===== src/rtl/alu_ctrl_exec.sv =====
// ALU control decode with a registered execute stage and valid/ready handshakes on both sides.
// Define ALU_MUL_EN to build the iterative shift-add multiplier (aluop 11, funct 0000).
module alu_ctrl_exec #(
    parameter int WIDTH = 64
) (
    input  logic             clk,
    input  logic             reset,
    input  logic             in_valid,
    output logic             in_ready,
    input  logic [1:0]       aluop,
    input  logic [3:0]       funct,
    input  logic [WIDTH-1:0] a,
    input  logic [WIDTH-1:0] b,
    output logic             out_valid,
    input  logic             out_ready,
    output logic [WIDTH-1:0] result,
    output logic [3:0]       operation,
    output logic             zero,
    output logic             illegal,
    output logic             busy
);
    localparam int SHAMT_W = $clog2(WIDTH);

    localparam logic [1:0] S_IDLE = 2'd0;
    localparam logic [1:0] S_HOLD = 2'd2;

    localparam logic [3:0] OP_AND  = 4'b0000;
    localparam logic [3:0] OP_OR   = 4'b0001;
    localparam logic [3:0] OP_ADD  = 4'b0010;
    localparam logic [3:0] OP_XOR  = 4'b0011;
    localparam logic [3:0] OP_SLL  = 4'b0100;
    localparam logic [3:0] OP_SRL  = 4'b0101;
    localparam logic [3:0] OP_SUB  = 4'b0110;
    localparam logic [3:0] OP_SRA  = 4'b0111;
    localparam logic [3:0] OP_SLT  = 4'b1000;
    localparam logic [3:0] OP_SLTU = 4'b1010;
    localparam logic [3:0] OP_ILL  = 4'b1111;
`ifdef ALU_MUL_EN
    localparam logic [1:0] S_MUL   = 2'd1;
    localparam logic [3:0] OP_MUL  = 4'b1001;
    localparam logic [SHAMT_W-1:0] CNT_LAST = SHAMT_W'(WIDTH - 1);
`endif

    logic [1:0]         r_state;
    logic               r_out_valid;
    logic [WIDTH-1:0]   r_result;
    logic [3:0]         r_operation;
    logic               r_zero;
    logic               r_illegal;
    logic               r_busy;

    logic [3:0]         w_op;
    logic               w_illegal;
    logic [WIDTH-1:0]   w_alu_res;
    logic [SHAMT_W-1:0] w_shamt;

    assign w_shamt = b[SHAMT_W-1:0];

    // Decode aluop/funct into the operation code presented at accept
    always_comb begin
        w_op = OP_ILL;
        case (aluop)
            2'b00: w_op = OP_ADD;
            2'b01: w_op = OP_SUB;
            2'b10: begin
                case (funct)
                    4'b0000: w_op = OP_ADD;
                    4'b1000: w_op = OP_SUB;
                    4'b0111: w_op = OP_AND;
                    4'b0110: w_op = OP_OR;
                    4'b0100: w_op = OP_XOR;
                    4'b0001: w_op = OP_SLL;
                    4'b0101: w_op = OP_SRL;
                    4'b1101: w_op = OP_SRA;
                    4'b0010: w_op = OP_SLT;
                    4'b0011: w_op = OP_SLTU;
                    default: w_op = OP_ILL;
                endcase
            end
            2'b11: begin
`ifdef ALU_MUL_EN
                if (funct == 4'b0000) begin
                    w_op = OP_MUL;
                end else begin
                    w_op = OP_ILL;
                end
`else
                w_op = OP_ILL;
`endif
            end
            default: w_op = OP_ILL;
        endcase
        w_illegal = (w_op == OP_ILL);
    end

    // Single-cycle datapath; illegal and MUL codes yield zero here
    always_comb begin
        w_alu_res = {WIDTH{1'b0}};
        case (w_op)
            OP_ADD:  w_alu_res = a + b;
            OP_SUB:  w_alu_res = a - b;
            OP_AND:  w_alu_res = a & b;
            OP_OR:   w_alu_res = a | b;
            OP_XOR:  w_alu_res = a ^ b;
            OP_SLL:  w_alu_res = a << w_shamt;
            OP_SRL:  w_alu_res = a >> w_shamt;
            OP_SRA:  w_alu_res = $signed(a) >>> w_shamt;
            OP_SLT:  w_alu_res = {{(WIDTH-1){1'b0}}, ($signed(a) < $signed(b))};
            OP_SLTU: w_alu_res = {{(WIDTH-1){1'b0}}, (a < b)};
            default: w_alu_res = {WIDTH{1'b0}};
        endcase
    end

`ifdef ALU_MUL_EN
    logic [WIDTH-1:0]   r_mcand;
    logic [WIDTH-1:0]   r_mplier;
    logic [WIDTH-1:0]   r_acc;
    logic [SHAMT_W-1:0] r_cnt;
    logic [WIDTH-1:0]   w_acc_next;

    // Iteration i adds a<<i when multiplier bit i (shifted down to bit 0) is set
    assign w_acc_next = r_acc + (r_mplier[0] ? r_mcand : {WIDTH{1'b0}});

    // Multiplier operand, accumulator and iteration counter
    always_ff @(posedge clk) begin
        if (reset) begin
            r_mcand  <= {WIDTH{1'b0}};
            r_mplier <= {WIDTH{1'b0}};
            r_acc    <= {WIDTH{1'b0}};
            r_cnt    <= {SHAMT_W{1'b0}};
        end else if ((r_state == S_IDLE) && in_valid && (w_op == OP_MUL)) begin
            r_mcand  <= a;
            r_mplier <= b;
            r_acc    <= {WIDTH{1'b0}};
            r_cnt    <= {SHAMT_W{1'b0}};
        end else if (r_state == S_MUL) begin
            r_mcand  <= r_mcand << 1;
            r_mplier <= r_mplier >> 1;
            r_acc    <= w_acc_next;
            r_cnt    <= r_cnt + SHAMT_W'(1);
        end
    end
`endif

    // Control FSM and registered result/status outputs
    always_ff @(posedge clk) begin
        if (reset) begin
            r_state     <= S_IDLE;
            r_out_valid <= 1'b0;
            r_result    <= {WIDTH{1'b0}};
            r_operation <= 4'b0000;
            r_zero      <= 1'b0;
            r_illegal   <= 1'b0;
            r_busy      <= 1'b0;
        end else begin
            case (r_state)
                S_IDLE: begin
                    if (in_valid) begin
`ifdef ALU_MUL_EN
                        if (w_op == OP_MUL) begin
                            r_busy  <= 1'b1;
                            r_state <= S_MUL;
                        end else begin
                            r_result    <= w_alu_res;
                            r_operation <= w_op;
                            r_zero      <= (w_alu_res == {WIDTH{1'b0}});
                            r_illegal   <= w_illegal;
                            r_out_valid <= 1'b1;
                            r_state     <= S_HOLD;
                        end
`else
                        r_result    <= w_alu_res;
                        r_operation <= w_op;
                        r_zero      <= (w_alu_res == {WIDTH{1'b0}});
                        r_illegal   <= w_illegal;
                        r_out_valid <= 1'b1;
                        r_state     <= S_HOLD;
`endif
                    end
                end
`ifdef ALU_MUL_EN
                S_MUL: begin
                    if (r_cnt == CNT_LAST) begin
                        r_result    <= w_acc_next;
                        r_operation <= OP_MUL;
                        r_zero      <= (w_acc_next == {WIDTH{1'b0}});
                        r_illegal   <= 1'b0;
                        r_out_valid <= 1'b1;
                        r_busy      <= 1'b0;
                        r_state     <= S_HOLD;
                    end
                end
`endif
                S_HOLD: begin
                    if (out_ready) begin
                        r_out_valid <= 1'b0;
                        r_state     <= S_IDLE;
                    end
                end
                default: begin
                    r_out_valid <= 1'b0;
                    r_busy      <= 1'b0;
                    r_state     <= S_IDLE;
                end
            endcase
        end
    end

    assign in_ready  = (r_state == S_IDLE);
    assign out_valid = r_out_valid;
    assign result    = r_result;
    assign operation = r_operation;
    assign zero      = r_zero;
    assign illegal   = r_illegal;
    assign busy      = r_busy;

endmodule


===== config.mk =====
export PLATFORM = asap7
export DESIGN_NAME = alu_ctrl_exec
export DESIGN_NICKNAME = d
export VERILOG_FILES = /design/src/rtl/alu_ctrl_exec.sv
export SDC_FILE = /design/constraint.sdc
export NUM_CORES = 1
export LEC_CHECK = 0
export BUFFER_PORTS_ARGS = -buffer_cell BUFx3_ASAP7_75t_R
export CORE_UTILIZATION = 25
export CORNER = BC
export DETAILED_ROUTE_END_ITERATION = 12
export PLACE_DENSITY_LB_ADDON = 0.3
export SETUP_SLACK_MARGIN = 10.0
export SLEW_MARGIN = 10
export SYNTH_ARGS = -nofsm -noshare
export SYNTH_HDL_FRONTEND = slang
export SYNTH_SLANG_ARGS = --single-unit

===== constraint.sdc =====
# times in ps, capacitances in fF
create_clock -name clk -period 908 [get_ports clk]
set_input_delay 181.6 -clock clk [delete_from_list [all_inputs] [get_ports clk]]
set_output_delay 181.6 -clock clk [all_outputs]
set_load 0.5 [all_outputs]

## Yosys cells after proc, flatten, opt, wreduce, memory -nomap -nowiden

Memories as Yosys holds them, arrays and structs flattened.
Index checks and enable logic that the tools add are counted.

| word-level totals | value |
|---|---|
| register bits | 73 |
| memory bits (read-only) | 64 |
| input port bits | 138 |
| logic and storage cells | 47 |
| memories | 1 |

Memories:

| memory | depth | width | rd ports | clocked after memory_dff | wr ports | line | RTL |
|---|---|---|---|---|---|---|---|
| (no name shown) | 16 | 4 | 1 | 0 | 0 | 66 | `case (funct)` |

| cells by class | value |
|---|---|
| add/sub/neg operators | 2 |
| $lt $le $gt $ge | 2 |
| eq/ne operators | 16 |
| shifts and indexed selects | 3 |
| multiplexer cells | 8 |
| bitwise logic cells | 3 |
| reductions and logical operators | 6 |

Operators by type and width:

| cell | number |
|---|---|
| case mux 64 bit (10 select lines) | 1 |
| < comparator 64 bit | 2 |
| adder 64 bit | 1 |
| bitwise AND 64 bit | 1 |
| zero test 64 bit | 1 |
| OR 64 bit | 1 |
| left shift 64 x 6 -> 64 bit | 1 |
| >> shifter 64 x 6 -> 64 bit | 1 |
| >>> shifter 64 x 6 -> 64 bit | 1 |
| subtractor 64 bit | 1 |
| XOR 64 bit | 1 |
| equality test 4 x 3 -> 1 bit (second input constant) | 4 |
| case mux 4 bit (4 select lines) | 1 |
| equality test 4 bit (second input constant) | 3 |
| equality test 4 x 2 -> 1 bit (second input constant) | 2 |
| equality test 2 bit (second input constant) | 3 |
| equality test 4 x 1 -> 1 bit (second input constant) | 1 |
| zero test 2 bit | 2 |
| zero test 4 bit | 1 |
| two-way mux 2 bit | 2 |
| inequality test 2 bit (second input constant) | 2 |
| case mux 2 bit (2 select lines) | 1 |
| AND reduction 2 bit | 2 |
| equality test 2 x 1 -> 1 bit (second input constant) | 1 |
| 2 further kinds | 3 |

## Logic depth before layout (Yosys ltp)

Gate-level depths: netlist of the first run.

| logic depth | value |
|---|---|
| depth in word-level cells | 5 |
| mapped depth | 21 |
| mapped depth without buffers | 19 |

## Worst setup path after synthesis of the first run

No wires, ideal clock.

| timing | value |
|---|---|
| kind | input port to flip-flop |
| start | input b[0] |
| end | register r_zero, in the netlist zero |
| setup time | 14.9 ps |
| data arrival time | 608.1 ps |
| data required time | 893.1 ps |
| slack | 284.9 ps |
| stages on the path | 21 |
| cells stage by stage | BUFx6f -> BUFx6f -> BUFx2 -> BUFx3 -> BUFx3 -> NAND2x1 -> INVx1 -> FAx1 -> MAJx2 -> OA211x2 -> OR2x2 -> AO221x1 -> NOR3x1 -> OA211x2 -> OA21x2 -> AND5x1 -> AND5x1 -> AND5x1 -> AND5x1 -> AO22x2 -> AND2x4 |

| on the way | value |
|---|---|
| cells in the longest elaborated chain, start to end | 3 |
| elaborated cells between the ends (all ways) | 12 |
| those cells by class | add/sub: 2; order compare: 2; shift: 3; mux: 1; bitwise: 3; reduce/logical: 1 |

Ends and longest elaborated chain:

| element | line | RTL |
|---|---|---|
| start, declared | 13 | `input logic [WIDTH-1:0] b,` |
| subtractor 64 bit, or another cell as far along | 101 | `OP_SUB: w_alu_res = a - b;` |
| case mux 64 bit (10 select lines) (*) | 99 | `case (w_op)` |
| zero test 64 bit (*) | 174 | `r_zero <= (w_alu_res == {WIDTH{1'b0}});` |
| end signal, assigned | 174 |  |
| end, declared | 48 | `logic r_zero;` |

Every way passes the cells marked *; elsewhere a longest branch is shown, timed or not.
A chain may end at the register's enable or synchronous reset.

## Worst setup path after layout of the first run

| timing | value |
|---|---|
| start | input b[1] |
| end | register r_zero, in the netlist zero |

The elaborated chain is that of the path after synthesis.

==> results of run 1 <==
through the flow:
stage / instance area, sq um / utilization (%)
2_1_floorplan: 427 / -
3_3_place_gp: 433 / 25.6
3_5_place_dp: 433 / 25.6
4_1_cts: 436 / 25.8
5_1_grt: 436 / 25.8
6_report: 436 / 25.8
cell families after synthesis:
kind of cell	count (synthesis)
compound gates	1712
simple gates	1387
buf+inv	622
xor+xnor	139
fa+ha+maj	88
flops	71
other cells	1
synthesized netlist by cell type (12+ instances only):
cell	number
AO21x1_ASAP7_75t_R	394
AO22x1_ASAP7_75t_R	71
OA221x2_ASAP7_75t_R	12
AND4x1_ASAP7_75t_R	78
DFFHQNx1_ASAP7_75t_R	71
AOI221x1_ASAP7_75t_R	28
OA211x2_ASAP7_75t_R	342
MAJx2_ASAP7_75t_R	85
NOR2x1_ASAP7_75t_R	85
XOR2x2_ASAP7_75t_R	63
OA33x2_ASAP7_75t_R	12
INVx1_ASAP7_75t_R	266
AND3x1_ASAP7_75t_R	153
OA222x2_ASAP7_75t_R	16
NAND2x1_ASAP7_75t_R	298
OA31x2_ASAP7_75t_R	16
AND2x2_ASAP7_75t_R	369
AOI22x1_ASAP7_75t_R	35
AO31x2_ASAP7_75t_R	31
BUFx2_ASAP7_75t_R	312
BUFx3_ASAP7_75t_R	31
AO32x1_ASAP7_75t_R	66
OAI21x1_ASAP7_75t_R	89
OA21x2_ASAP7_75t_R	259
AO221x1_ASAP7_75t_R	95
OA22x2_ASAP7_75t_R	40
AND5x1_ASAP7_75t_R	25
AOI21x1_ASAP7_75t_R	93
XNOR2x2_ASAP7_75t_R	74
OAI22x1_ASAP7_75t_R	21
OR2x2_ASAP7_75t_R	122
AO211x2_ASAP7_75t_R	18
NAND3x1_ASAP7_75t_R	17
OR4x1_ASAP7_75t_R	38
AOI211x1_ASAP7_75t_R	62
OR3x1_ASAP7_75t_R	190
routing by layer:
layer  GRT usage, %  part of all wire, %
M7           0.0384                0.053
M6            0.363                 0.36
M5             3.71                  5.0
M4             7.54                   18
M3             23.2                   43
M2             27.6                   34
state kept, by name, summed over array words and instances, names as in the netlist:
register	cells
result	64
operation	4
illegal	1
out_valid	1
zero	1
where the power goes:
group / total (mW) / internal, mW / switching [mW]
clock: 0.143 / 0.0855 / 0.0573
sequential: 0.138 / 0.133 / 0.00549
combinational: 0.851 / 0.371 / 0.479
total: 1.13 / 0.590 / 0.542
cell type report:
| class | instances | area, sq um |
|---|---|---|
| Tap cell | 381 | 11.1 |
| Fill cell | 7953 | 1260 |
| Timing Repair Buffer | 244 | 21.8 |
| Clock inverter | 4 | 0.671 |
| Sequential cell | 71 | 20.7 |
| Inverter | 270 | 11.9 |
| Tie cell | 1 | 0.0437 |
| Clock buffer | 12 | 2.68 |
| Multi-Input combinational cell | 3326 | 368 |
worst paths after layout:
check / start / endpoint / slack (ps) / cells past startpoint
worst min-delay path: result[6] / result[6] / 41 / 1
worst min register to register: result[6] / result[6] / 41 / 1
worst max-delay path: b[1] / zero / 197 / 16
worst max register to register: out_valid / zero / 523 / 12
worst max-delay path, cell delays in order:
cell                 delay, ps
BUFx3_ASAP7_75t_R           46
INVx2_ASAP7_75t_R           78
BUFx6f_ASAP7_75t_R          36
OA211x2_ASAP7_75t_R         66
AO21x1_ASAP7_75t_R          24
OA21x2_ASAP7_75t_R          24
OA22x2_ASAP7_75t_R          24
NAND2x1_ASAP7_75t_R         12
OAI22x1_ASAP7_75t_R         22
OA211x2_ASAP7_75t_R         33
AO32x1_ASAP7_75t_R          31
AND4x1_ASAP7_75t_R          17
AND5x1_ASAP7_75t_R          22
AND5x1_ASAP7_75t_R          20
AO22x2_ASAP7_75t_R          20
AND2x4_ASAP7_75t_R          14
==> results.md, run 1 <==
| Metric | Reported | Unit |
| --- | --- | --- |
| Overflow left after global routing | 0 | - |
| Maximum clock skew at final layout | 2.32 | ps |
| CTS Hold Buffers Added | 0 | - |
| Max FO, Critical Path | 69 | - |
| Sequential element share of the synthesized area | 4.85 | % |
| Number of post-CTS setup repair buffers | 0 | - |
| Commonest non-fill, non-tap cell in the layout | AO21x1_ASAP7_75t_R | - |
| M2 WL | 7.03 | mm |
| Total wire length | 21.0 | mm |
| Post-Syn Nets | 4161 | - |
| Pwr per Cell Area | 2590 | mW/mm^2 |
| Most frequent cells in the layout | AO21x1_ASAP7_75t_R (394), AND2x2_ASAP7_75t_R (369), OA211x2_ASAP7_75t_R (342) | - |
| Die footprint | 0.00188 | sq mm |
| Area growth, synth to finish | 2.27 | % |
| Class of the tightest hold or removal check | flip-flop to flip-flop | - |
| Placed insts | 4293 | - |
| Achievable clock frequency | 1410 | MHz |
| Max rail drop VDD | 1.50 | mV |
| H-Tree Level Count | 3 | - |
| Total number of yosys warnings | 1 | - |
| CTS tree | built | - |
| Via Count | 45600 | - |
| Number of nets with antenna violations after detailed routing | 0 | - |
| Post-Synthesis Cell Area | 427 | sq um |
| Row count | 152 | - |
| Number of nets in the final layout | 4064 | - |
| Tightest slew margin relative to the limit | 6.17 | % |
| M3 Routed Length | 9.02 | mm |
| Root Driver | BUFx8_ASAP7_75t_R | - |
| Post-synthesis sequential element count | 71 | - |
| Setup repair after global routing missed its margin | no | - |
| Async S/R FF share, synth | 0 | % |
| Setup violations, final | 0 | - |
| Detailed placer's ending HPWL | 17.0 | mm |
| CP Data Arrival Time | 753 | ps |
| Power, Total | 1.13 | mW |
| CTS clk-pin slew, worst paths | 14 | ps |
| CTS sink count | 71 | - |
| Basic-gate share of the synthesized area counting and, or, nand and nor cells | 29.4 | % |
| Clk Latency, worst-skew pair | 43 | ps |
| Cells resized by post-CTS repair | 0 | - |
| Synthesized instance count | 4020 | - |
| Most used flip-flop cell after synthesis | DFFHQNx1_ASAP7_75t_R | - |
| Run status | finished clean | - |
| Worst Setup Start Kind | primary input | - |
| Via count of the first global-routing pass | 35800 | - |
| Transition time at the pin with the least slew margin | 300 | ps |
| Combinational family with the most area after synthesis | compound AO/OA/AOI/OAI gates | - |
| Total negative slack for setup checks | 0 | ps |
| Final min period | 711 | ps |
| Number of DRC violations after detailed routing | 0 | - |
| Core region area | 0.00169 | sq mm |
| Avg WL per Cell | 4.86 | um |
| M4 wirelength from detailed routing | 3.77 | mm |
| Overall die height | 43.3 | um |
| Final GP Congestion | 0.702 | - |
| Largest net degree at the start of global routing | 100 | - |
| Adder-cell share of the synthesized area | 2.76 | % |
| Starting utilization of the core area | 25.2 | % |
| Hold violation total from the final report | 0 | - |
| Post-Route Hold Slack | 40.8 | ps |
| Synth area leaders | OA211x2_ASAP7_75t_R (9.3%), AO21x1_ASAP7_75t_R (8.1%), AND2x2_ASAP7_75t_R (7.6%) | - |
| Final worst setup slack | 197 | ps |
| Starting DRT DRC Count | 1473 | - |
| Final std cells w/o fill | 4309 | - |
| Biggest area consumer among synthesized cells | OA211x2_ASAP7_75t_R | - |
| Wire length of the first global-routing pass | 27.4 | mm |
| Capturing element type of the critical path | flip-flop | - |
| Count of final max-slew check failures | 0 | - |
| Xor/xnor cell area share of the yosys netlist | 5.23 | % |
| IO Pins | 211 | - |
| Vias per std cell | 10.6 | - |
| Overall Global Routing Usage | 12.6 | % |
| Count of different cell masters after synthesis | 52 | - |
| Die extent in x | 43.3 | um |
| Clock Tree Buf Depth | 2 | - |
| Detailed-routing iteration count for the pre-antenna-repair pass | 6 | - |
| Share of Yosys cell area claimed by the top area cell type | 9.35 | % |
| WS Path Type | primary input to flip-flop | - |
| Fraction of layout cells with a size suffix above 1 | 44.4 | % |
| Antenna diode count | 0 | - |
| Number of max-cap violations | 0 | - |
| Average size of a mapped cell | 0.106 | sq um |
| Worst setup timing slack at the placement stage | 159 | ps |
| Period utilisation layout | 78.3 | % |
| Share of the synthesized area in compound gates (AO/OA/AOI/OAI) | 48.7 | % |
| Number of I/O port buffers | 209 | - |
| Reported leakage power | 286 | nW |
| Data required time of the critical path | 950 | ps |
| Number of clock buffers inserted by TritonCTS | 9 | - |
Note: power is estimated with default switching activity, not from simulation.
==> inputs of run 2 (changes only) <==
Clock period 908 ps to 674 ps, I/O delays scaled along.
==> results.md, run 2 (same netlist as run 1, synthesis figures left out) <==
| Metric | Reported | Unit | Change |
| --- | --- | --- | --- |
| Row count | 152 | - | unchanged |
| Setup repair after global routing missed its margin | no | - |  |
| Detailed-routing iteration count for the pre-antenna-repair pass | 7 | - | +1 |
| Standard cell area after detailed placement | 437 | sq um | +0.98% |
| Cells resized by post-CTS repair | 0 | - | unchanged |
| Data required time of the critical path | 707 | ps | -243 ps |
| Antenna diode count | 0 | - | unchanged |
| Critical register-to-register path endpoint | zero | - |  |
| Vias per std cell | 10.5 | - | -0.66% |
| Final worst setup slack | 50.9 | ps | -146 ps |
| Worst setup endpoint | zero | - |  |
| Tightest slew margin relative to the limit | 24.1 | % | +18 points |
| Number of I/O port buffers | 209 | - | unchanged |
| WS Path Type | primary input to flip-flop | - |  |
| Number of max-cap violations | 0 | - | unchanged |
| Overall Global Routing Usage | 12.8 | % | +0.11 points |
| Period utilisation layout | 92.4 | % |  |
| Final GP Congestion | 0.717 | - | +2.2% |
| H-Tree Level Count | 3 | - | unchanged |
| Die extent in x | 43.3 | um | unchanged |
| Overflow left after global routing | 0 | - | unchanged |
| Number of DRC violations after detailed routing | 0 | - | unchanged |
| Class of the tightest hold or removal check | flip-flop to flip-flop | - |  |
| Worst setup timing slack at the placement stage | 43.4 | ps | -116 ps |
| CTS clk-pin slew, worst paths | 13 | ps | about the same |
| Final-layout fill cell count | 8085 | - | +1.7% |
| Via count of the first global-routing pass | 36000 | - | +0.52% |
| Post-Route Hold Slack | 41.1 | ps | +0.286 ps |
| Run status | finished clean | - |  |
| CP Data Arrival Time | 656 | ps | -97 ps |
| Detailed placer's ending HPWL | 17.6 | mm | +3.2% |
| Wire length of the first global-routing pass | 27.7 | mm | +1.1% |
| Final min period | 623 | ps |  |
| CTS sink count | 71 | - | unchanged |
| Sequential cell area in the final layout | 20.7 | sq um | unchanged |
| Largest net degree at the start of global routing | 90 | - | -10% |
| Hold violation total from the final report | 0 | - | unchanged |
| Fraction of layout cells with a size suffix above 1 | 45.0 | % | +0.62 points |
| Total wire length | 21.2 | mm | +1.2% |
| Max FO, Critical Path | 63 | - | -8.7% |
| Number of nets with antenna violations after detailed routing | 0 | - | unchanged |
| Core region area | 0.00169 | sq mm | unchanged |
| Final design area excluding fillers | 440 | sq um | +0.82% |
| Number of post-CTS setup repair buffers | 0 | - | unchanged |
| Overall die height | 43.3 | um | unchanged |
| Transition time at the pin with the least slew margin | 243 | ps | -57.4 ps |
| Hold Path Depth | 1 | - | unchanged |
| Clk Latency, worst-skew pair | 41 | ps | -2 ps |
| CTS tree | built | - |  |
| Crit-path cells | BUFx5, BUFx6f, NAND2x1, OA211x2, OR3x1, AND3x1, AO21x1, AO221x1, OA211x2, OA211x2, AND3x1, AND5x1, AND5x1, AND5x1, AO22x2, AND2x4 | - |  |
| Commonest non-fill, non-tap cell in the layout | AO21x1_ASAP7_75t_R | - |  |
| Achievable clock frequency | 1610 | MHz |  |
| Startpoint of the worst register-to-register path | out_valid | - |  |
| Number of clock buffers inserted by TritonCTS | 9 | - | unchanged |
| Count of final max-slew check failures | 0 | - | unchanged |
| Total negative slack for setup checks | 0 | ps | unchanged |
| Starting utilization of the core area | 25.2 | % | unchanged |
| Worst Setup Start Kind | primary input | - |  |
| Pwr per Cell Area | 3370 | mW/mm^2 | +30% |
| Starting DRT DRC Count | 1376 | - | -6.6% |
| Depth of the most critical reg-to-reg path | 11 | - | -1 |
| Die footprint | 0.00188 | sq mm | unchanged |
| Most frequent cells in the layout | AO21x1_ASAP7_75t_R (394), AND2x2_ASAP7_75t_R (369), OA211x2_ASAP7_75t_R (342) | - |  |
| Via Count | 45700 | - | +0.35% |
| Reported leakage power | 290 | nW | +1.4% |
| Avg WL per Cell | 4.87 | um | +0.17% |
| Root Driver | BUFx8_ASAP7_75t_R | - |  |
| Delay of the slowest critical-path stage | 61 | ps | -17 ps |
| IO Pins | 211 | - | unchanged |
| Max rail drop VDD | 1.17 | mV | -22% |
| Number of nets in the final layout | 4108 | - | +1.1% |
| CTS Hold Buffers Added | 0 | - | unchanged |
| Setup violations, final | 0 | - | unchanged |
| Maximum clock skew at final layout | 2.34 | ps | +0.0182 ps |
| Largest register FFs | 64 | - | unchanged |
| Clock Tree Buf Depth | 2 | - | unchanged |
| Capturing element type of the critical path | flip-flop | - |  |
| Multi-input combinational cell area | 368 | sq um | unchanged |
| Cell with the biggest individual delay on the critical path | NAND2x1_ASAP7_75t_R | - |  |
| Worst Setup SP | b[0] | - |  |
| Setup slack, reg-to-reg | 323 | ps | -200 ps |
| Area growth, synth to finish | 3.11 | % |  |
run 2: cell types whose count changed in the layout (fill, tap and decap cells not counted), sizes merged:
| cell | change |
|---|---|
| INV | +2 |
| BUF | +42 |
run 2: worst min-delay path by stage:
stage,from,to,slack (ps)
after global placement,result[0],result[0],41
after global routing,result[0],result[0],43
after floorplan,result[15],result[15],39
final,result[0],result[0],41
after CTS,result[0],result[0],41
after detailed placement,result[0],result[0],41
run 2: area by class of cell:
cell class / count / share of cell area, %
inverters: 270 / 2.71
flip-flops and latches: 71 / 4.70
tie cells: 1 / 0.00994
clock buffers: 10 / 0.374
well taps: 381 / 2.52
multi-input cells: 3326 / 83.5
clock inverters: 6 / 0.169
repair buffers: 288 / 5.98
run 2: metal layers:
metal / wire, um / GRT usage, % / vias up
M1: - / - / 15000
M2: 7290 / 28.4 / 25300
M3: 9200 / 23.6 / 4883
M4: 3860 / 7.83 / 533
M5: 776 / 2.61 / 40
M6: 65 / 0.234 / 4
M7: 5 / 0.0118 / -
run 2: worst max-delay path: cells and delay by family:
kind                   cells  cell delay (ps)
AND/OR/NAND/NOR            8              234
buffers and inverters      2               45
AO/OA/AOI/OAI              6              151
run 2: per-stage QoR:
stage                     util (%)  std cells  power (mW)
after floorplan                  -       4020        1.09
after global placement        25.8       4336        1.31
after detailed placement      25.8       4336        1.31
after CTS                     26.0       4352        1.45
after global routing          26.0       4353        1.50
final                         26.0       4353        1.48
run 2: power by group:
group          switching, mW  internal, mW  total, mW
Sequential           0.00664         0.179      0.186
Combinational          0.656         0.503       1.16
Clock                 0.0681        0.0681      0.136
Total                  0.730         0.751       1.48
